## src/rtl/ucd_ssd_pkg.sv

```systemverilog
// Shared types and constants for the up/down counter and its seven-segment scan driver.
// Latency: n/a (types and constants only).
// Backpressure: n/a.
//
// Contents: counting-mode enum, active-low segment table (bit0 = a ... bit6 = g),
// and the all-segments-off blank pattern.
package ucd_ssd_pkg;

    typedef enum logic [1:0] {
        MODE_HOLD = 2'd0,
        MODE_HEX  = 2'd1,
        MODE_BCD  = 2'd2
    } mode_t;

    localparam logic [6:0] SEG_BLANK = 7'h7F;

    // Packed so that SEG_TABLE[n] is the pattern for nibble n; listed F down to 0.
    localparam logic [15:0][6:0] SEG_TABLE = {
        7'h0E, 7'h06, 7'h21, 7'h46,   // F E d C
        7'h03, 7'h08, 7'h10, 7'h00,   // b A 9 8
        7'h78, 7'h02, 7'h12, 7'h19,   // 7 6 5 4
        7'h30, 7'h24, 7'h79, 7'h40    // 3 2 1 0
    };

endpackage

```

## src/rtl/ucd_tick_gen.sv

```systemverilog
// Free-running clock divider producing a one-cycle enable strobe every DIV cycles.
// Latency: strobe is a combinational decode of the divider state (high while it equals DIV-1).
// Backpressure: none; runs continuously.
//
// Ports:
//   i_clk    board clock
//   i_rst_n  asynchronous active-low reset (divider cleared to 0)
//   o_tick   high for one cycle out of every DIV
module ucd_tick_gen #(
    parameter int DIV = 2
) (
    input  logic i_clk,
    input  logic i_rst_n,
    output logic o_tick
);

    localparam int             CW   = (DIV > 1) ? $clog2(DIV) : 1;
    localparam logic [CW-1:0]  LAST = CW'(DIV - 1);

    logic [CW-1:0] r_cnt;

    assign o_tick = (r_cnt == LAST);

    always_ff @(posedge i_clk or negedge i_rst_n) begin
        if (!i_rst_n) begin
            r_cnt <= '0;
        end else if (o_tick) begin
            r_cnt <= '0;
        end else begin
            r_cnt <= r_cnt + CW'(1);
        end
    end

endmodule

```

## src/rtl/ucd_ssd_mux.sv

```systemverilog
// Multi-digit hex/BCD up/down counter with a time-multiplexed common-anode display driver.
// Latency: switches 2 cycles to mode/LEDs; count updates on the tick edge; cc/an update per digit slot.
// Backpressure: none; all timing derives from internal clock-enable ticks.
//
// Ports:
//   ucd_ssd_mux_clk / ucd_ssd_mux_rst       board clock, async active-low reset
//   ucd_ssd_mux_hex_en/_bcd_en/_sel         raw switches (hex mode, BCD mode, 1 = count up)
//   ucd_ssd_mux_*_led                       status LEDs (synchronised switches, inverted raw reset)
//   ucd_ssd_mux_cc [6:0]                    active-low segments of the digit being scanned
//   ucd_ssd_mux_an [DIGITS-1:0]             active-low anodes, bit0 = least significant digit
//   ucd_ssd_mux_tick                        count-tick strobe
module ucd_ssd_mux
    import ucd_ssd_pkg::*;
#(
    parameter int DIGITS   = 4,
    parameter int CNT_DIV  = 25_000_000,
    parameter int SCAN_DIV = 100_000
) (
    input  logic              ucd_ssd_mux_clk,
    input  logic              ucd_ssd_mux_rst,
    input  logic              ucd_ssd_mux_hex_en,
    input  logic              ucd_ssd_mux_bcd_en,
    input  logic              ucd_ssd_mux_sel,
    output logic              ucd_ssd_mux_rst_led,
    output logic              ucd_ssd_mux_hex_en_led,
    output logic              ucd_ssd_mux_bcd_en_led,
    output logic              ucd_ssd_mux_sel_led,
    output logic [6:0]        ucd_ssd_mux_cc,
    output logic [DIGITS-1:0] ucd_ssd_mux_an,
    output logic              ucd_ssd_mux_tick
);

    localparam int CW = 4 * DIGITS;
    localparam int IW = (DIGITS > 1) ? $clog2(DIGITS) : 1;

    // ---------------------------------------------------------------
    // Switch synchronisers: bit0 = hex_en, bit1 = bcd_en, bit2 = sel
    // ---------------------------------------------------------------
    logic [2:0] r_sync1;
    logic [2:0] r_sync2;

    always_ff @(posedge ucd_ssd_mux_clk or negedge ucd_ssd_mux_rst) begin
        if (!ucd_ssd_mux_rst) begin
            r_sync1 <= '0;
            r_sync2 <= '0;
        end else begin
            r_sync1 <= {ucd_ssd_mux_sel, ucd_ssd_mux_bcd_en, ucd_ssd_mux_hex_en};
            r_sync2 <= r_sync1;
        end
    end

    logic w_hex;
    logic w_bcd;
    logic w_up;

    assign w_hex = r_sync2[0];
    assign w_bcd = r_sync2[1];
    assign w_up  = r_sync2[2];

    assign ucd_ssd_mux_hex_en_led = w_hex;
    assign ucd_ssd_mux_bcd_en_led = w_bcd;
    assign ucd_ssd_mux_sel_led    = w_up;
    assign ucd_ssd_mux_rst_led    = ~ucd_ssd_mux_rst;

    mode_t w_mode;

    always_comb begin
        w_mode = MODE_HOLD;
        if (w_hex && !w_bcd) begin
            w_mode = MODE_HEX;
        end else if (w_bcd && !w_hex) begin
            w_mode = MODE_BCD;
        end
    end

    // ---------------------------------------------------------------
    // Tick generators
    // ---------------------------------------------------------------
    logic w_cnt_tick;
    logic w_scan_tick;

    ucd_tick_gen #(.DIV(CNT_DIV)) u_cnt_tick (
        .i_clk   (ucd_ssd_mux_clk),
        .i_rst_n (ucd_ssd_mux_rst),
        .o_tick  (w_cnt_tick)
    );

    ucd_tick_gen #(.DIV(SCAN_DIV)) u_scan_tick (
        .i_clk   (ucd_ssd_mux_clk),
        .i_rst_n (ucd_ssd_mux_rst),
        .o_tick  (w_scan_tick)
    );

    assign ucd_ssd_mux_tick = w_cnt_tick;

    // ---------------------------------------------------------------
    // Next-value logic
    // ---------------------------------------------------------------
    logic [CW-1:0]     r_count;
    mode_t             r_last_mode;
    logic [CW-1:0]     w_hex_next;
    logic [CW-1:0]     w_bcd_next;
    logic [DIGITS-1:0] w_is9;
    logic [DIGITS-1:0] w_is0;
    logic [DIGITS-1:0] w_cin;

    assign w_hex_next = w_up ? (r_count + CW'(1)) : (r_count - CW'(1));

    // Carry into digit i is decided from the lower digits directly (all 9s going
    // up, all 0s going down) rather than rippled through a chain of nets.
    for (genvar i = 0; i < DIGITS; i++) begin : g_bcd
        logic [3:0] w_dig;

        assign w_dig    = r_count[4*i +: 4];
        assign w_is9[i] = (w_dig == 4'd9);
        assign w_is0[i] = (w_dig == 4'd0);

        if (i == 0) begin : g_lsd
            assign w_cin[i] = 1'b1;
        end else begin : g_upper
            assign w_cin[i] = w_up ? (&w_is9[i-1:0]) : (&w_is0[i-1:0]);
        end

        assign w_bcd_next[4*i +: 4] =
            !w_cin[i] ? w_dig :
            w_up      ? (w_is9[i] ? 4'd0 : w_dig + 4'd1) :
                        (w_is0[i] ? 4'd9 : w_dig - 4'd1);
    end

    // A tick in a counting mode different from the last one restarts from zero;
    // HOLD freezes the value and leaves the remembered mode alone.
    always_ff @(posedge ucd_ssd_mux_clk or negedge ucd_ssd_mux_rst) begin
        if (!ucd_ssd_mux_rst) begin
            r_count     <= '0;
            r_last_mode <= MODE_HOLD;
        end else if (w_cnt_tick && (w_mode != MODE_HOLD)) begin
            if (w_mode != r_last_mode) begin
                r_count     <= '0;
                r_last_mode <= w_mode;
            end else if (w_mode == MODE_HEX) begin
                r_count <= w_hex_next;
            end else begin
                r_count <= w_bcd_next;
            end
        end
    end

    // ---------------------------------------------------------------
    // Display scan: anode and segments register together each slot
    // ---------------------------------------------------------------
    logic [IW-1:0]     r_idx;
    logic [DIGITS-1:0] r_an;
    logic [6:0]        r_cc;
    logic [3:0]        w_cur_nib;

    assign w_cur_nib = r_count[4*r_idx +: 4];

    always_ff @(posedge ucd_ssd_mux_clk or negedge ucd_ssd_mux_rst) begin
        if (!ucd_ssd_mux_rst) begin
            r_idx <= '0;
            r_an  <= '1;
            r_cc  <= SEG_BLANK;
        end else if (w_scan_tick) begin
            r_an  <= ~(DIGITS'(1) << r_idx);
            r_cc  <= SEG_TABLE[w_cur_nib];
            r_idx <= (r_idx == IW'(DIGITS - 1)) ? '0 : r_idx + IW'(1);
        end
    end

    assign ucd_ssd_mux_an = r_an;
    assign ucd_ssd_mux_cc = r_cc;

endmodule

```

## config.mk

```make
export PLATFORM = asap7
export DESIGN_NAME = ucd_ssd_mux
export DESIGN_NICKNAME = d
export VERILOG_FILES = /design/src/rtl/ucd_ssd_pkg.sv /design/src/rtl/ucd_tick_gen.sv /design/src/rtl/ucd_ssd_mux.sv
export SDC_FILE = /design/constraint.sdc
export NUM_CORES = 1
export LEC_CHECK = 0
export BUFFER_PORTS_ARGS = -buffer_cell BUFx3_ASAP7_75t_R
export CORE_UTILIZATION = 45
export CORNER = BC
export DETAILED_ROUTE_END_ITERATION = 8
export GPL_TIMING_DRIVEN = 0
export PLACE_DENSITY = 0.74
export SLEW_MARGIN = 5
export SYNTH_ARGS = -nofsm -noshare
export SYNTH_HDL_FRONTEND = slang
export SYNTH_SLANG_ARGS = --single-unit
```

## constraint.sdc

```tcl
# times in ps, capacitances in fF
create_clock -name ucd_ssd_mux_clk -period 350 [get_ports ucd_ssd_mux_clk]
set_input_delay 70 -clock ucd_ssd_mux_clk [delete_from_list [all_inputs] [get_ports ucd_ssd_mux_clk]]
set_output_delay 70 -clock ucd_ssd_mux_clk [all_outputs]
set_load 2 [all_outputs]
```

## asap7_excerpts/config.mk

```make
# Excerpt of asap7/config.mk
# A value set with ?= is a default, which the design's own settings replace.
export DONT_USE_CELLS          = *x1p*_ASAP7* *xp*_ASAP7*
export DONT_USE_CELLS          += SDF* ICG*
export MIN_ROUTING_LAYER       ?= M2
export MIN_CLK_ROUTING_LAYER   ?= M4
export MAX_ROUTING_LAYER       ?= M7
```

## asap7_excerpts/tech.lef

```lef
# Excerpt of asap7/lef/asap7_tech_1x_201209.lef
LAYER M2
  TYPE ROUTING ;
  DIRECTION HORIZONTAL ;
  WIDTH 0.018 ;
  PITCH 0.045 0.036 ;
END M2
LAYER M3
  TYPE ROUTING ;
  DIRECTION VERTICAL ;
  PITCH 0.036 ;
  WIDTH 0.018 ;
END M3
LAYER M4
  TYPE ROUTING ;
  DIRECTION HORIZONTAL ;
  PITCH 0.048 ;
  WIDTH 0.024 ;
END M4
LAYER M5
  TYPE ROUTING ;
  DIRECTION VERTICAL ;
  PITCH 0.048 ;
  WIDTH 0.024 ;
END M5
LAYER M6
  TYPE ROUTING ;
  DIRECTION HORIZONTAL ;
  PITCH 0.064 ;
  WIDTH 0.032 ;
END M6
LAYER M7
  TYPE ROUTING ;
  DIRECTION VERTICAL ;
  PITCH 0.064 ;
  WIDTH 0.032 ;
  TYPE ROUTING ;
  DIRECTION VERTICAL ;
END M7
# Excerpt of asap7/lef/asap7sc7p5t_28_R_1x_220121a.lef
SITE asap7sc7p5t
  CLASS CORE ;
  SIZE 0.054 BY 0.270 ;
END asap7sc7p5t
```

## asap7_excerpts/setRC.tcl

```tcl
# Excerpt of asap7/setRC.tcl
# kohm/um and fF/um, for estimates until the routed wires are extracted.
set_layer_rc -layer M2 -resistance 4.62311E-02 -capacitance 1.84542E-01
set_layer_rc -layer M3 -resistance 3.63251E-02 -capacitance 1.53955E-01
set_layer_rc -layer M4 -resistance 2.03083E-02 -capacitance 1.89434E-01
set_layer_rc -layer M5 -resistance 1.93005E-02 -capacitance 1.71593E-01
set_layer_rc -layer M6 -resistance 1.18619E-02 -capacitance 1.76146E-01
set_layer_rc -layer M7 -resistance 1.25311E-02 -capacitance 1.47030E-01
set_wire_rc -signal -resistance 3.23151E-02 -capacitance 1.73323E-01
set_wire_rc -clock -resistance 5.13971E-02 -capacitance 1.44549E-01
```

## asap7_excerpts/cells.lib

```liberty
/* Excerpt of the cell library that the flow read, with its values unchanged. Cells: for some kinds
   of gate, the type with the most total area after synthesis of run 1. Some cells of the worst
   setup path after synthesis of run 1 are included. Delay tables are given for some arcs of that
   path. All files have the units and conditions of the first. Everything else is left out. */
/* asap7/lib/NLDM/asap7sc7p5t_AO_RVT_FF_nldm_211120.lib.gz */
library (asap7sc7p5t_AO_RVT_FF_nldm_211120) {
  delay_model : table_lookup;
  capacitive_load_unit (1,ff);
  leakage_power_unit : "1pW";
  time_unit : "1ps";
  voltage_unit : "1V";
  nom_temperature : 0;
  nom_voltage : 0.77;
  operating_conditions (PVT_0P77V_0C) {
    process : 1;
    temperature : 0;
    voltage : 0.77;
  }
  cell (AO21x1_ASAP7_75t_R) {
    area : 0.08748;
    leakage_power () {
      value : 82.0151;
    }
    pin (Y) {
      direction : output;
      function : "(A1 * A2) + (B)";
    }
    pin (A1) {
      direction : input;
      capacitance : 0.620008;
      rise_capacitance : 0.620008;
      fall_capacitance : 0.611597;
    }
    pin (A2) {
      direction : input;
      capacitance : 0.634173;
      rise_capacitance : 0.634173;
      fall_capacitance : 0.634001;
    }
    pin (B) {
      direction : input;
      capacitance : 0.634463;
      rise_capacitance : 0.626818;
      fall_capacitance : 0.634463;
    }
  }
}
/* asap7/lib/NLDM/asap7sc7p5t_SIMPLE_RVT_FF_nldm_211120.lib.gz */
library (asap7sc7p5t_SIMPLE_RVT_FF_nldm_250407) {
  lu_table_template (delay_template_7x7) {
    variable_1 : input_net_transition;
    variable_2 : total_output_net_capacitance;
  }
  cell (AND2x2_ASAP7_75t_R) {
    area : 0.08748;
    pin (Y) {
      direction : output;
      function : "(A * B)";
      timing () {
        related_pin : "B";
        timing_sense : positive_unate;
        timing_type : combinational;
        cell_rise (delay_template_7x7) {
          index_1 ("5, 10, 20, 40, 80, 160, 320");
          index_2 ("1.44, 2.88, 5.76, 11.52, 23.04, 46.08, 92.16");
          values ( \
            "14.5526, 17.064, 21.3821, 29.3052, 44.6323, 75.0805, 135.871", \
            "16.0074, 18.5079, 22.8394, 30.7643, 46.0984, 76.553, 137.348", \
            "18.674, 21.1732, 25.5252, 33.439, 48.7714, 79.2408, 140.036", \
            "22.2, 24.7497, 29.1523, 37.1895, 52.5519, 83.0027, 143.811", \
            "26.787, 29.3834, 33.8191, 41.8233, 57.2419, 87.7866, 148.593", \
            "32.2677, 35.0826, 39.6322, 47.6557, 62.9111, 93.4601, 154.605", \
            "38.3376, 41.5458, 46.4652, 54.6509, 69.957, 100.328, 161.188" \
          );
        }
      }
    }
    pin (A) {
      direction : input;
      capacitance : 0.565527;
      rise_capacitance : 0.565527;
      fall_capacitance : 0.554236;
    }
    pin (B) {
      direction : input;
      capacitance : 0.577011;
      rise_capacitance : 0.576139;
      fall_capacitance : 0.577011;
    }
  }
  cell (NAND2x1_ASAP7_75t_R) {
    area : 0.08748;
    cell_leakage_power : 73.0228;
    leakage_power () {
      value : 73.0228;
    }
    pin (Y) {
      direction : output;
      function : "(!A) + (!B)";
    }
    pin (A) {
      direction : input;
      capacitance : 1.07898;
      rise_capacitance : 1.07898;
      fall_capacitance : 1.04531;
    }
    pin (B) {
      direction : input;
      capacitance : 1.08055;
      rise_capacitance : 1.07894;
      fall_capacitance : 1.08055;
    }
  }
  cell (OR3x1_ASAP7_75t_R) {
    area : 0.08748;
    cell_leakage_power : 72.8067;
    leakage_power () {
      value : 72.8067;
    }
    pin (Y) {
      direction : output;
      function : "(A) + (B) + (C)";
    }
    pin (A) {
      direction : input;
      capacitance : 0.653695;
      rise_capacitance : 0.653695;
      fall_capacitance : 0.652467;
    }
    pin (B) {
      direction : input;
      capacitance : 0.613187;
      rise_capacitance : 0.60146;
      fall_capacitance : 0.613187;
    }
    pin (C) {
      direction : input;
      capacitance : 0.646268;
      rise_capacitance : 0.633163;
      fall_capacitance : 0.646268;
    }
  }
  cell (OR3x2_ASAP7_75t_R) {
    area : 0.10206;
    pin (Y) {
      direction : output;
      function : "(A) + (B) + (C)";
      timing () {
        related_pin : "B";
        timing_sense : positive_unate;
        timing_type : combinational;
        cell_fall (delay_template_7x7) {
          index_1 ("5, 10, 20, 40, 80, 160, 320");
          index_2 ("1.44, 2.88, 5.76, 11.52, 23.04, 46.08, 92.16");
          values ( \
            "23.9023, 26.8267, 31.5432, 39.4717, 53.6361, 80.7003, 134.334", \
            "24.965, 27.8852, 32.607, 40.5387, 54.7085, 81.7863, 135.418", \
            "27.2098, 30.1221, 34.8466, 42.7785, 56.9524, 84.0419, 137.67", \
            "31.377, 34.3458, 39.1263, 47.0778, 61.2802, 88.3873, 141.991", \
            "37.87, 40.9262, 45.8467, 53.9963, 68.4202, 95.6369, 149.232", \
            "48.1023, 51.3454, 56.4928, 64.7899, 79.3269, 106.657, 160.408", \
            "64.4479, 68.0027, 73.5497, 82.2485, 97.0238, 124.364, 178.1" \
          );
        }
      }
    }
    pin (A) {
      direction : input;
      capacitance : 0.654571;
      rise_capacitance : 0.654571;
      fall_capacitance : 0.653536;
    }
    pin (B) {
      direction : input;
      capacitance : 0.613134;
      rise_capacitance : 0.601292;
      fall_capacitance : 0.613134;
    }
    pin (C) {
      direction : input;
      capacitance : 0.643408;
      rise_capacitance : 0.630368;
      fall_capacitance : 0.643408;
    }
  }
  cell (XNOR2x2_ASAP7_75t_R) {
    area : 0.16038;
    cell_leakage_power : 154.365;
    leakage_power () {
      value : 154.365;
    }
    pin (Y) {
      direction : output;
      function : "(A * B) + (!A * !B)";
    }
    pin (A) {
      direction : input;
      capacitance : 1.08224;
      rise_capacitance : 1.07583;
      fall_capacitance : 1.08224;
    }
    pin (B) {
      direction : input;
      capacitance : 1.01434;
      rise_capacitance : 1.01434;
      fall_capacitance : 0.918217;
    }
  }
}
/* asap7/lib/NLDM/asap7sc7p5t_SEQ_RVT_FF_nldm_220123.lib */
library (asap7sc7p5t_SEQ_RVT_FF_nldm_220123) {
  lu_table_template (delay_template_7x7) {
    variable_1 : input_net_transition;
    variable_2 : total_output_net_capacitance;
  }
  cell (DFFASRHQNx1_ASAP7_75t_R) {
    area : 0.37908;
    leakage_power () {
      value : 190.671;
    }
    pin (QN) {
      direction : output;
      function : "IQN";
      timing () {
        related_pin : "CLK";
        timing_sense : non_unate;
        timing_type : rising_edge;
        cell_fall (delay_template_7x7) {
          index_1 ("5, 10, 20, 40, 80, 160, 320");
          index_2 ("0.72, 1.44, 2.88, 5.76, 11.52, 23.04, 46.08");
          values ( \
            "36.5224, 40.4407, 46.7566, 56.3899, 71.9257, 99.6584, 153.253", \
            "38.0546, 41.9779, 48.2945, 57.9249, 73.4601, 101.169, 154.744", \
            "40.8568, 44.7739, 51.0991, 60.73, 76.2625, 103.966, 157.508", \
            "45.0069, 48.9207, 55.2367, 64.8754, 80.4174, 108.155, 161.747", \
            "50.5199, 54.4289, 60.7485, 70.3828, 85.9414, 113.695, 167.257", \
            "57.7569, 61.6462, 67.9493, 77.5765, 93.1119, 120.851, 174.49", \
            "66.8251, 70.6945, 76.9778, 86.5942, 102.135, 129.85, 183.41" \
          );
        }
      }
    }
    pin (CLK) {
      direction : input;
      capacitance : 0.503152;
      rise_capacitance : 0.503152;
      fall_capacitance : 0.502958;
    }
    pin (D) {
      direction : input;
      capacitance : 0.623429;
      rise_capacitance : 0.623429;
      fall_capacitance : 0.620511;
    }
    pin (RESETN) {
      direction : input;
      capacitance : 0.802909;
      rise_capacitance : 0.802909;
      fall_capacitance : 0.800303;
    }
    pin (SETN) {
      direction : input;
      capacitance : 1.16446;
      rise_capacitance : 1.16211;
      fall_capacitance : 1.16446;
    }
    ff (IQN,IQNN) {
      clear : "!SETN";
      clocked_on : "CLK";
      next_state : "!D";
      preset : "!RESETN";
    }
  }
}
```

### Use of the excerpt's cells after synthesis of run 1

Instances and area:

| cell | number | area of all instances (um^2) |
|---|---|---|
| DFFASRHQNx1 | 79 | 29.947 |
| XNOR2x2 | 28 | 4.491 |
| AO21x1 | 44 | 3.849 |
| NAND2x1 | 31 | 2.712 |
| OR3x1 | 31 | 2.712 |
| AND2x2 | 25 | 2.187 |
| OR3x2 | 3 | 0.306 |
| types not in the excerpt (32) | 334 | 33.490 |
| total | 575 | 79.694 |

### Slew, load and delay along the worst setup path after synthesis of run 1

No wires, ideal clock.

| launch | value |
|---|---|
| kind | flip-flop to flip-flop |
| clock arrival at the launching flip-flop | 0.0 ps |

Arcs:

| cell | timing arc | edge in and out | input transition (ps) | output load (fF) | cell delay (ps) |
|---|---|---|---|---|---|
| DFFASRHQNx1 | CLK->QN | rise->fall | 0.0 | 3.98 | 48.9 |
| OR5x1 | E->Y | fall->fall | 32.0 | 2.90 | 43.6 |
| OR3x2 | B->Y | fall->fall | 22.8 | 5.18 | 34.5 |
| OR3x2 | B->Y | fall->fall | 19.8 | 3.85 | 31.7 |
| OR5x1 | E->Y | fall->fall | 16.5 | 0.69 | 33.2 |
| BUFx3 | A->Y | fall->fall | 11.4 | 5.77 | 18.5 |
| OR3x1 | C->Y | fall->fall | 12.8 | 1.72 | 24.5 |
| XOR2x2 | B->Y | fall->rise | 13.9 | 0.58 | 25.0 |
| AND2x2 | B->Y | rise->rise | 6.6 | 0.62 | 13.6 |

| at the end point | value |
|---|---|
| arrival | 273.5 ps |
| required time | 335.4 ps |
| slack | 61.9 ps |

==> metrics.txt, run 1 <==
critical path cell sequence OR4x1 -> OR4x1 -> OR3x1 -> OR2x2 -> INVx1 -> BUFx3; outcome completed; total half-perimeter wirelength after legalization and detailed placement between 1000 and 1500 um; total vias in the final route 5770; number of endpoints with negative hold slack in the final report 0; instance count of the mapped netlist 575; root buffer cell BUFx4; flip-flop and latch count after synthesis 79; via/cell ratio 7.35; router iterations before antenna repair 4; total I/O pin count 21; source-to-sink clock delay at the later pin of the worst-skew pair 49 ps; path type of the worst setup path reg2out; WP data arrival 263 ps; post-route minimum period 333 ps; slew at the pin with the worst max-slew slack 309 ps; slowest CP cell DFFASRHQNx1; fin nets 690; upper clock frequency limit 3000 MHz; Clock Skew 3.55 ps; adder-cell share of the synthesized area 0.00421; total power density per cell area roughly 5500 nW/um^2; maximum buffer depth of the clock tree 2; type of destination of the critical path output port; Post-DRT Antenna Nets 0; top-area cell type share of the netlist area 0.376; CTS sink cnt roughly 80; RSZ-0062 raised after global routing no; proportion of synthesized chip area in sequential cells 0.376; Final Max Tran Viols 0; number of global-route vias before repair approximately 5200; post-route design area 89.6 sq um; Cell Count Post-Placement 769; mean cell area of the mapped netlist between 0.1 and 0.15 sq um; post-CTS clock slew at the launch and capture registers of the worst setup and hold paths 19 ps; hold buffer count at cts 0; dominant combinational cell family by area after synthesis simple AND/OR/NAND/NOR gates; Min-Delay Startpoint ucd_ssd_mux_sel; post-synthesis to final-layout area growth 12.5%; area fraction in and, or, nand and nor cells after synthesis 0.238; cell type with the highest aggregate area in the netlist DFFASRHQNx1; Port Buf Inserts 20; GR Util All Layers 0.0802; effective utilization at floorplan 0.465; M2 track utilization from global routing 0.183; number of buffers and inverters on the critical path 2; M4 usage 0.0202; area fraction in compound gates after synthesis 0.212; worst path required time 280 ps; Static Leakage a little over 50 nW; non-filler cells, final just under 800; Global Route M3 Usage 0.169; die outline width 15.3 um; Slew headroom 0.0359; number of buffers inserted by post-CTS setup repair 0; diode count 0; maximum net fanout on the critical path 7; Top Family by Delay on Critical Path simple AND/OR/NAND/NOR gates; standard cell core area 171 sq um; sum of negative setup slack 0 ps; number of failing setup endpoints in the final timing report 0; post-synthesis cell area 79.7 sq um; DP Worst Slack 49.5 ps; Die Outline Area between 200 and 250 sq um; worst min path class in2reg; worst setup margin 16.6 ps; final WL 1500 um; largest net degree at the start of global routing 81; CP max stage delay 57 ps; post-DR wirelength/cell 1.91 um; placer's final routability congestion estimate 0.563; CTS tree done; Worst IR Drop VDD 1.80 mV; Distinct cells, synth 39; standard cell area after detailed placement 87.7 sq um; total power consumption of the routed design 0.000491 W; Setup crit start kind register; cts repair resizes 0; Core Rows 48; total clock buffers created by CTS 9; overflow left after global routing 0; DRC viols 0; fraction of final layout cells sized beyond drive strength 1 0.322; depth of the CTS H-tree 3; Ys Warns 1; fin crit share 0.953; first-pass GRT wire length 2440 um; startpoint of the worst register-to-register path u_cnt_tick.r_cnt[0]; Die Span Y between 15 and 20 um; CP startpoint u_cnt_tick.r_cnt[19]; post-synthesis xor/xnor area fraction 0.105; global route hottest layer M2; synth top area cells DFFASRHQNx1, XNOR2x2, AO21x1; DR iter-0 viols 194; most used cell along the critical path OR4x1; number of max-cap violations 0
==> per-stage QoR <==
stage	utilization	hold WS (ps)
finish	0.523	16.4
CTS	0.523	15.1
detailed placement	0.511	31.3
floorplan	-	30.8
global placement	0.511	31.1
global route	0.523	13.5
==> Yosys cell counts, drive strengths merged <==
| cell type | count |
|---|---|
| DFFASRHQN | 79 |
| OA22 | 3 |
| AOI21 | 16 |
| OR4 | 9 |
| AO211 | 2 |
| FA | 1 |
| AND4 | 15 |
| NAND3 | 1 |
| OAI21 | 16 |
| INV | 54 |
| XOR2 | 24 |
| OAI22 | 4 |
| OR2 | 16 |
| AND5 | 6 |
| AO21 | 44 |
| OA21 | 18 |
| NOR3 | 3 |
| TIEHI | 1 |
| OR5 | 8 |
| OA211 | 20 |
| XNOR2 | 28 |
| MAJ | 1 |
| AOI22 | 2 |
| AO221 | 5 |
| AOI211 | 3 |
| NAND2 | 31 |
| BUF | 38 |
| AND2 | 25 |
| AO31 | 1 |
| AO22 | 5 |
| OA31 | 3 |
| OR3 | 38 |
| AND3 | 30 |
| NOR2 | 20 |
| AO32 | 5 |
==> cell usage in the layout (no fill, tap or decap), drive strengths merged, types with 3 or more instances in the layout <==
| cell type | instances |
|---|---|
| OAI22 | 4 |
| OR4 | 9 |
| OA22 | 3 |
| AOI21 | 16 |
| OA21 | 18 |
| AND3 | 30 |
| OA31 | 3 |
| INV | 56 |
| AND4 | 15 |
| AO22 | 5 |
| XNOR2 | 28 |
| AO32 | 5 |
| NOR2 | 20 |
| BUF | 71 |
| AND5 | 6 |
| TIEHI | 79 |
| NOR3 | 3 |
| DFFASRHQN | 79 |
| NAND2 | 31 |
| OR2 | 16 |
| AO221 | 5 |
| AOI211 | 3 |
| OR3 | 38 |
| XOR2 | 24 |
| AND2 | 25 |
| OAI21 | 16 |
| OA211 | 20 |
| OR5 | 8 |
| AO21 | 44 |
==> layer usage <==
metal | part of all wire | wire (um)
M2 | 0.37 | 562
M3 | 0.52 | 779
M4 | 0.088 | 132
M5 | 0.017 | 25
M6 | 0 | 0
M7 | 0 | 0
==> report_power, final <==
| group | internal, W | switching (W) | total, W |
|---|---|---|---|
| Clock | 0.000107 | 0.000125 | 0.000231 |
| Combinational | 0.0000228 | 0.0000379 | 0.0000608 |
| Sequential | 0.000199 | 0.000000508 | 0.000199 |
==> sequential cells by signal, summed over array words and instances, names as in the netlist <==
| signal | count |
|---|---|
| u_cnt_tick.r_cnt | 25 |
| u_scan_tick.r_cnt | 17 |
| r_count | 16 |
| ucd_ssd_mux_cc | 7 |
| ucd_ssd_mux_an | 4 |
| r_sync1 | 3 |
| r_sync2 | 3 |
| r_idx | 2 |
| r_last_mode | 2 |
==> worst paths after layout <==
kind                                         to  slack [ps]  cells after the start
min reg2reg                          r_sync2[1]          30                      1
max reg2reg                u_cnt_tick.r_cnt[21]          45                      8
max                            ucd_ssd_mux_tick          17                      6
max in group asynchronous     ucd_ssd_mux_cc[0]         173                      1
min in group asynchronous            r_sync1[2]          32                      1
min                                  r_sync1[2]          16                      1
==> kinds of logic after synthesis <==
logic type / after synthesis
fa+ha+maj: 2
flops: 79
xor+xnor: 52
other cells: 1
compound gates: 147
simple gates: 202
buf+inv: 92
==> final cells by class <==
type / count / area (sq um)
flip-flops and latches: 79 / 29.9
clock buffers: 13 / 1.47
tie cells: 79 / 3.46
inverters: 54 / 2.36
multi-input cells: 403 / 44.6
repair buffers: 20 / 1.75
plain buffers: 38 / 2.78
fillers: 868 / 81.8
clock inverters: 3 / 0.496
well taps: 96 / 2.80
==> worst register-to-register path: cells and delay by family, from the launching register on <==
family	cells	stage delay, ps
AND/OR/NAND/NOR	6	191
flip-flops	1	56
XOR/XNOR	1	26
buffers and inverters	1	19
No activity file was read; power rests on OpenSTA's default activity.
==> run 2: changes to the inputs <==
Settings changed: RECOVER_POWER set to 50.
==> metrics.txt, run 2 (synthesized netlist as in run 1, its figures left out) <==
post-synthesis to final-layout area growth 12.4% (about the same); DRC viols 0 (unchanged); cts repair resizes 0 (unchanged); worst reg-to-reg path cell count 8 (unchanged); combinational cell fraction of total power 0.123 (about the same); total power density per cell area 5480 nW/um^2 (about the same); total half-perimeter wirelength after legalization and detailed placement 1100 um (unchanged); most frequent cells in the layout DFFASRHQNx1, TIEHIx1, INVx1, AO21x1, BUFx2; Sw Ratio 0.332 (about the same); total I/O pin count 21 (unchanged); Final Max Tran Viols 51 (+51); worst setup margin 16.6 ps (unchanged); Clock Skew 3.55 ps (unchanged); violations in the final reports max-slew violations; via/cell ratio 7.35 (unchanged); number of endpoints with negative hold slack in the final report 0 (unchanged); RSZ-0062 raised after global routing no; root buffer cell BUFx4; Setup crit start kind register; effective utilization at floorplan 0.465 (unchanged); type of destination of the critical path output port; number of global-route vias before repair 5169 (unchanged); hold buffer count at cts 0 (unchanged); worst min path class in2reg; sum of negative setup slack 0 ps (unchanged); max FFs per register 25 (unchanged); Die Span Y 15.3 um (unchanged); maximum buffer depth of the clock tree 2 (unchanged); Die Outline Area 234 sq um (unchanged); number of failing setup endpoints in the final timing report 0 (unchanged); worst path required time 280 ps (about the same); standard cell core area 171 sq um (unchanged); final design utilization 0.522 (about the same); WP data arrival 263 ps (about the same); die outline width 15.3 um (unchanged); post-CTS clock slew at the launch and capture registers of the worst setup and hold paths 19 ps (about the same); placer's final routability congestion estimate 0.563 (unchanged); Core Rows 48 (unchanged); share of total power in the clock network 0.471 (about the same); Port Buf Inserts 20 (unchanged); fin crit share 0.953 (unchanged); slew at the pin with the worst max-slew slack 373 ps (+64.2 ps); maximum net fanout on the critical path 7 (unchanged); number of buffers inserted by post-CTS setup repair 0 (unchanged); number of max-cap violations 0 (unchanged); router iterations before antenna repair 4 (unchanged); GR Util All Layers 0.0802 (unchanged); total power consumption of the routed design 0.000491 W (about the same); fin nets 690 (unchanged); Psw 0.000163 W (about the same); cell internal power dissipation 0.000328 W (about the same); DP Worst Slack 49.5 ps (unchanged); CTS sink cnt 79 (unchanged); post-route minimum period 333 ps (unchanged); final WL 1500 um (unchanged); depth of the CTS H-tree 3 (unchanged); CTS tree done; first-pass GRT wire length 2440 um (unchanged); total vias in the final route 5770 (unchanged); hold depth 1 (unchanged); Static Leakage 50.5 nW (-0.17%); diode count 0 (unchanged); total clock buffers created by CTS 9 (unchanged); upper clock frequency limit 3000 MHz (unchanged); register-to-register setup slack 45 ps (about the same); post-DR wirelength/cell 1.91 um (unchanged); fraction of final layout cells sized beyond drive strength 1 0.322 (unchanged); register with the most flip-flops u_cnt_tick.r_cnt; DR iter-0 viols 194 (unchanged); Worst IR Drop VDD 1.80 mV (about the same); path type of the worst setup path reg2out; source-to-sink clock delay at the later pin of the worst-skew pair 49 ps (about the same); largest net degree at the start of global routing 81 (unchanged); Post-DRT Antenna Nets 0 (unchanged); biggest regs u_cnt_tick.r_cnt (25), u_scan_tick.r_cnt (17), r_count (16); post-route design area 89.6 sq um (about the same); sequential power share 0.406 (about the same); overflow left after global routing 0 (unchanged); Slew headroom -0.165 (-0.201); standard cell area after detailed placement 87.7 sq um (unchanged); outcome finished, violations left
[run 2: cell count changes in the layout (fill, tap and decap cells not counted)]
cell,change
BUFx3,-4
BUFx2,+4
[run 2: path summary, 6_finish.rpt]
kind,from,end
hold / removal,ucd_ssd_mux_sel,r_sync1[2]
setup / recovery,u_cnt_tick.r_cnt[19],ucd_ssd_mux_tick
setup reg to reg,u_cnt_tick.r_cnt[0],u_cnt_tick.r_cnt[21]
max in group asynchronous,ucd_ssd_mux_rst,ucd_ssd_mux_cc[0]
min in group asynchronous,ucd_ssd_mux_rst,r_sync1[2]
hold reg to reg,r_sync1[1],r_sync2[1]
[run 2: layout make-up]
class / count / area, sq um
fill: 868 / 81.9
tap: 96 / 2.80
clock buffer: 13 / 1.47
timing repair buffer: 20 / 1.69
tie: 79 / 3.46
buffer: 38 / 2.78
clock inverter: 3 / 0.496
inverter: 54 / 2.36
multi-input combinational: 403 / 44.6
sequential: 79 / 29.9
[run 2: worst max-delay path, cell delays in order, from the launching register on]
cell         delay [ps]
DFFASRHQNx1          57
OR4x1                38
OR4x1                28
OR3x1                27
OR2x2                22
INVx1                22
BUFx3                20
[run 2: metal layers]
| metal | share of wire | GRT usage | wire length (um) | vias to the layer above |
|---|---|---|---|---|
| M3 | 0.52 | 0.169 | 779 | 347 |
| M5 | 0.017 | 0.0181 | 25 | 0 |
| M6 | 0 | 0 | 0 | 0 |
| M4 | 0.088 | 0.0202 | 132 | 23 |
| M1 | - | - | - | 2145 |
| M7 | 0 | 0 | 0 | - |
| M2 | 0.37 | 0.183 | 562 | 3255 |
[run 2: power groups by stage]
stage	clock network, W	logic [W]	registers [W]
6_report	0.000231	0.0000604	0.000199
5_1_grt	0.000245	0.0000633	0.000199
4_1_cts	0.000236	0.0000602	0.000199
3_5_place_dp	0	0.0000602	0.000205
3_3_place_gp	0	0.0000596	0.000205
2_1_floorplan	0	0.0000462	0.000205
[run 2: through the flow]
| stage | hold WS [ps] | cells |
|---|---|---|
| after floorplan | 30.8 | 653 |
| after global placement | 31.1 | 769 |
| after detailed placement | 31.3 | 769 |
| after CTS | 15.1 | 785 |
| after global routing | 14.5 | 785 |
| final | 17.3 | 785 |
==> run 3: changes to the inputs <==
Settings changed: CORE_UTILIZATION 45 to 30, PLACE_DENSITY 0.74 to 0.58.
==> metrics.txt, run 3 (synthesized netlist as in run 1, its figures left out) <==
cts repair resizes 0 (unchanged); cell internal power dissipation 0.000310 W (-5.6%); Die Span Y 18.3 um (+20%); diode count 0 (unchanged); most frequent cells in the layout DFFASRHQNx1, TIEHIx1, INVx1, AO21x1, BUFx2; GR Util All Layers 0.0561 (-0.0241); number of failing setup endpoints in the final timing report 0 (unchanged); root buffer cell BUFx4; hold depth 1 (unchanged); post-CTS clock slew at the launch and capture registers of the worst setup and hold paths 20 ps (about the same); CP startpoint u_cnt_tick.r_cnt[19]; combinational cell fraction of total power 0.125 (+0.002); router iterations before antenna repair 4 (unchanged); CTS tree done; number of endpoints with negative hold slack in the final report 0 (unchanged); Psw 0.000170 W (+4.3%); worst reg-to-reg path cell count 11 (+3); worst path required time 280 ps (about the same); register with the most flip-flops u_cnt_tick.r_cnt; M3 layer wire length in the routed design 763 um (-2.1%); Sw Ratio 0.354 (+0.0224); WHS 17.4 ps (+0.120 ps); Routed M4 length 93 um (-30%); total clock buffers created by CTS 9 (unchanged); Core Rows 60 (+25%); post-DR wirelength/cell 1.91 um (+0.14%); total power density per cell area 5320 nW/um^2 (-2.9%); biggest regs u_cnt_tick.r_cnt (25), u_scan_tick.r_cnt (17), r_count (16); maximum net fanout on the critical path 7 (unchanged); share of total power in the clock network 0.460 (-0.011); Final Max Tran Viols 0 (-100%); WP data arrival 263 ps (about the same); post-route minimum period 333 ps (-0.00180 ps); largest net degree at the start of global routing 81 (unchanged); post-synthesis to final-layout area growth 13.1%; startpoint of the worst register-to-register path r_sync2[2]; register-to-register setup slack 41 ps (-4 ps); number of global-route vias before repair 4917 (-4.9%); max FFs per register 25 (unchanged); sequential power share 0.415 (+0.009); upper clock frequency limit 3000 MHz (about the same); fin nets 690 (unchanged); first-pass GRT wire length 2500 um (+2.3%); standard cell area after detailed placement 88.4 sq um (+0.80%); sum of negative setup slack 0 ps (unchanged); Clock Skew 4.04 ps (+0.499 ps); Post-DRT Antenna Nets 0 (unchanged); Worst IR Drop VDD 2.20 mV (+22%); DRC viols 0 (unchanged); number of max-cap violations 0 (unchanged); post-route design area 90.2 sq um (+0.67%); DP Worst Slack 47.5 ps (-1.96 ps); destination of the worst register-to-register timing path r_count[14]; total half-perimeter wirelength after legalization and detailed placement 1120 um (+2.1%); source-to-sink clock delay at the later pin of the worst-skew pair 49 ps (about the same); die outline width 18.3 um (+20%); hold buffer count at cts 0 (unchanged); outcome completed; depth of the CTS H-tree 3 (unchanged); total vias in the final route 5602 (-2.9%); path type of the worst setup path reg2out; type of destination of the critical path output port; Die Outline Area 335 sq um (+43%); highest metal layer with signal wires M5; final WL 1550 um (+3.2%); DR iter-0 viols 142 (-27%); maximum buffer depth of the clock tree 2 (unchanged); final design utilization 0.342 (-0.180); Port Buf Inserts 20 (unchanged); overflow left after global routing 0 (unchanged); Slew headroom 0.0843 (+0.249); total I/O pin count 21 (unchanged); via/cell ratio 6.92 (-5.8%); fraction of final layout cells sized beyond drive strength 1 0.322 (unchanged); fin crit share 0.953 (about the same); Critical Path End ucd_ssd_mux_tick; slew at the pin with the worst max-slew slack 293 ps (-79.7 ps); placer's final routability congestion estimate 0.551 (-2.3%); effective utilization at floorplan 0.303 (-0.162); wl on M2 672 um (+20%); standard cell core area 263 sq um (+54%); CTS sink cnt 79 (unchanged); RSZ-0062 raised after global routing no; number of buffers inserted by post-CTS setup repair 0 (unchanged); Static Leakage 50.4 nW (-0.22%); Setup crit start kind register; worst setup margin 16.6 ps (+0.00180 ps); worst min path class in2reg
[run 3: cell count changes in the layout (fill, tap and decap cells not counted)]
cell / before / now
BUFx2: 43 / 42
BUFx12: 1 / 0
INVx5: 0 / 2
[run 3: metal layers]
| layer | vias to the layer above | GRT usage |
|---|---|---|
| M1 | 2145 | - |
| M2 | 3188 | 0.137 |
| M3 | 248 | 0.114 |
| M4 | 21 | 0.0128 |
| M5 | 0 | 0.00989 |
| M6 | 0 | 0 |
| M7 | - | 0 |
[run 3: layout make-up]
class | instances | area (sq um)
inverter | 54 | 2.36
sequential | 79 | 29.9
timing repair buffer | 20 | 1.69
tie | 79 | 3.46
clock inverter | 5 | 0.700
buffer | 38 | 2.78
multi-input combinational | 403 | 44.6
clock buffer | 11 | 1.17
tap | 120 | 3.50
fill | 1307 | 173
[run 3: worst min path at each step]
stage / start / end
floorplan: r_sync1[0] / r_sync2[0]
global placement: r_sync1[2] / r_sync2[2]
detailed placement: r_sync1[0] / r_sync2[0]
CTS: ucd_ssd_mux_sel / r_sync1[2]
global route: ucd_ssd_mux_hex_en / r_sync1[0]
finish: ucd_ssd_mux_sel / r_sync1[2]
[run 3: power by group through the flow]
stage	clock network [W]	registers, W	logic, W
2_1_floorplan	0	0.000205	0.0000462
3_3_place_gp	0	0.000205	0.0000604
3_5_place_dp	0	0.000205	0.0000604
4_1_cts	0.000227	0.000199	0.0000604
5_1_grt	0.000237	0.000199	0.0000635
6_report	0.000221	0.000199	0.0000602
[run 3: worst max-delay path, cell delays in order, from the launching register on]
cell and delay [ps]:
DFFASRHQNx1 56, OR4x1 37, OR4x1 27, OR3x1 27, OR2x2 22, INVx1 22
BUFx3 21
[run 3: through the flow]
step	power, W	std cells
final	0.000480	809
after global routing	0.000499	809
after CTS	0.000486	809
after detailed placement	0.000266	793
after global placement	0.000266	793
after floorplan	0.000251	653
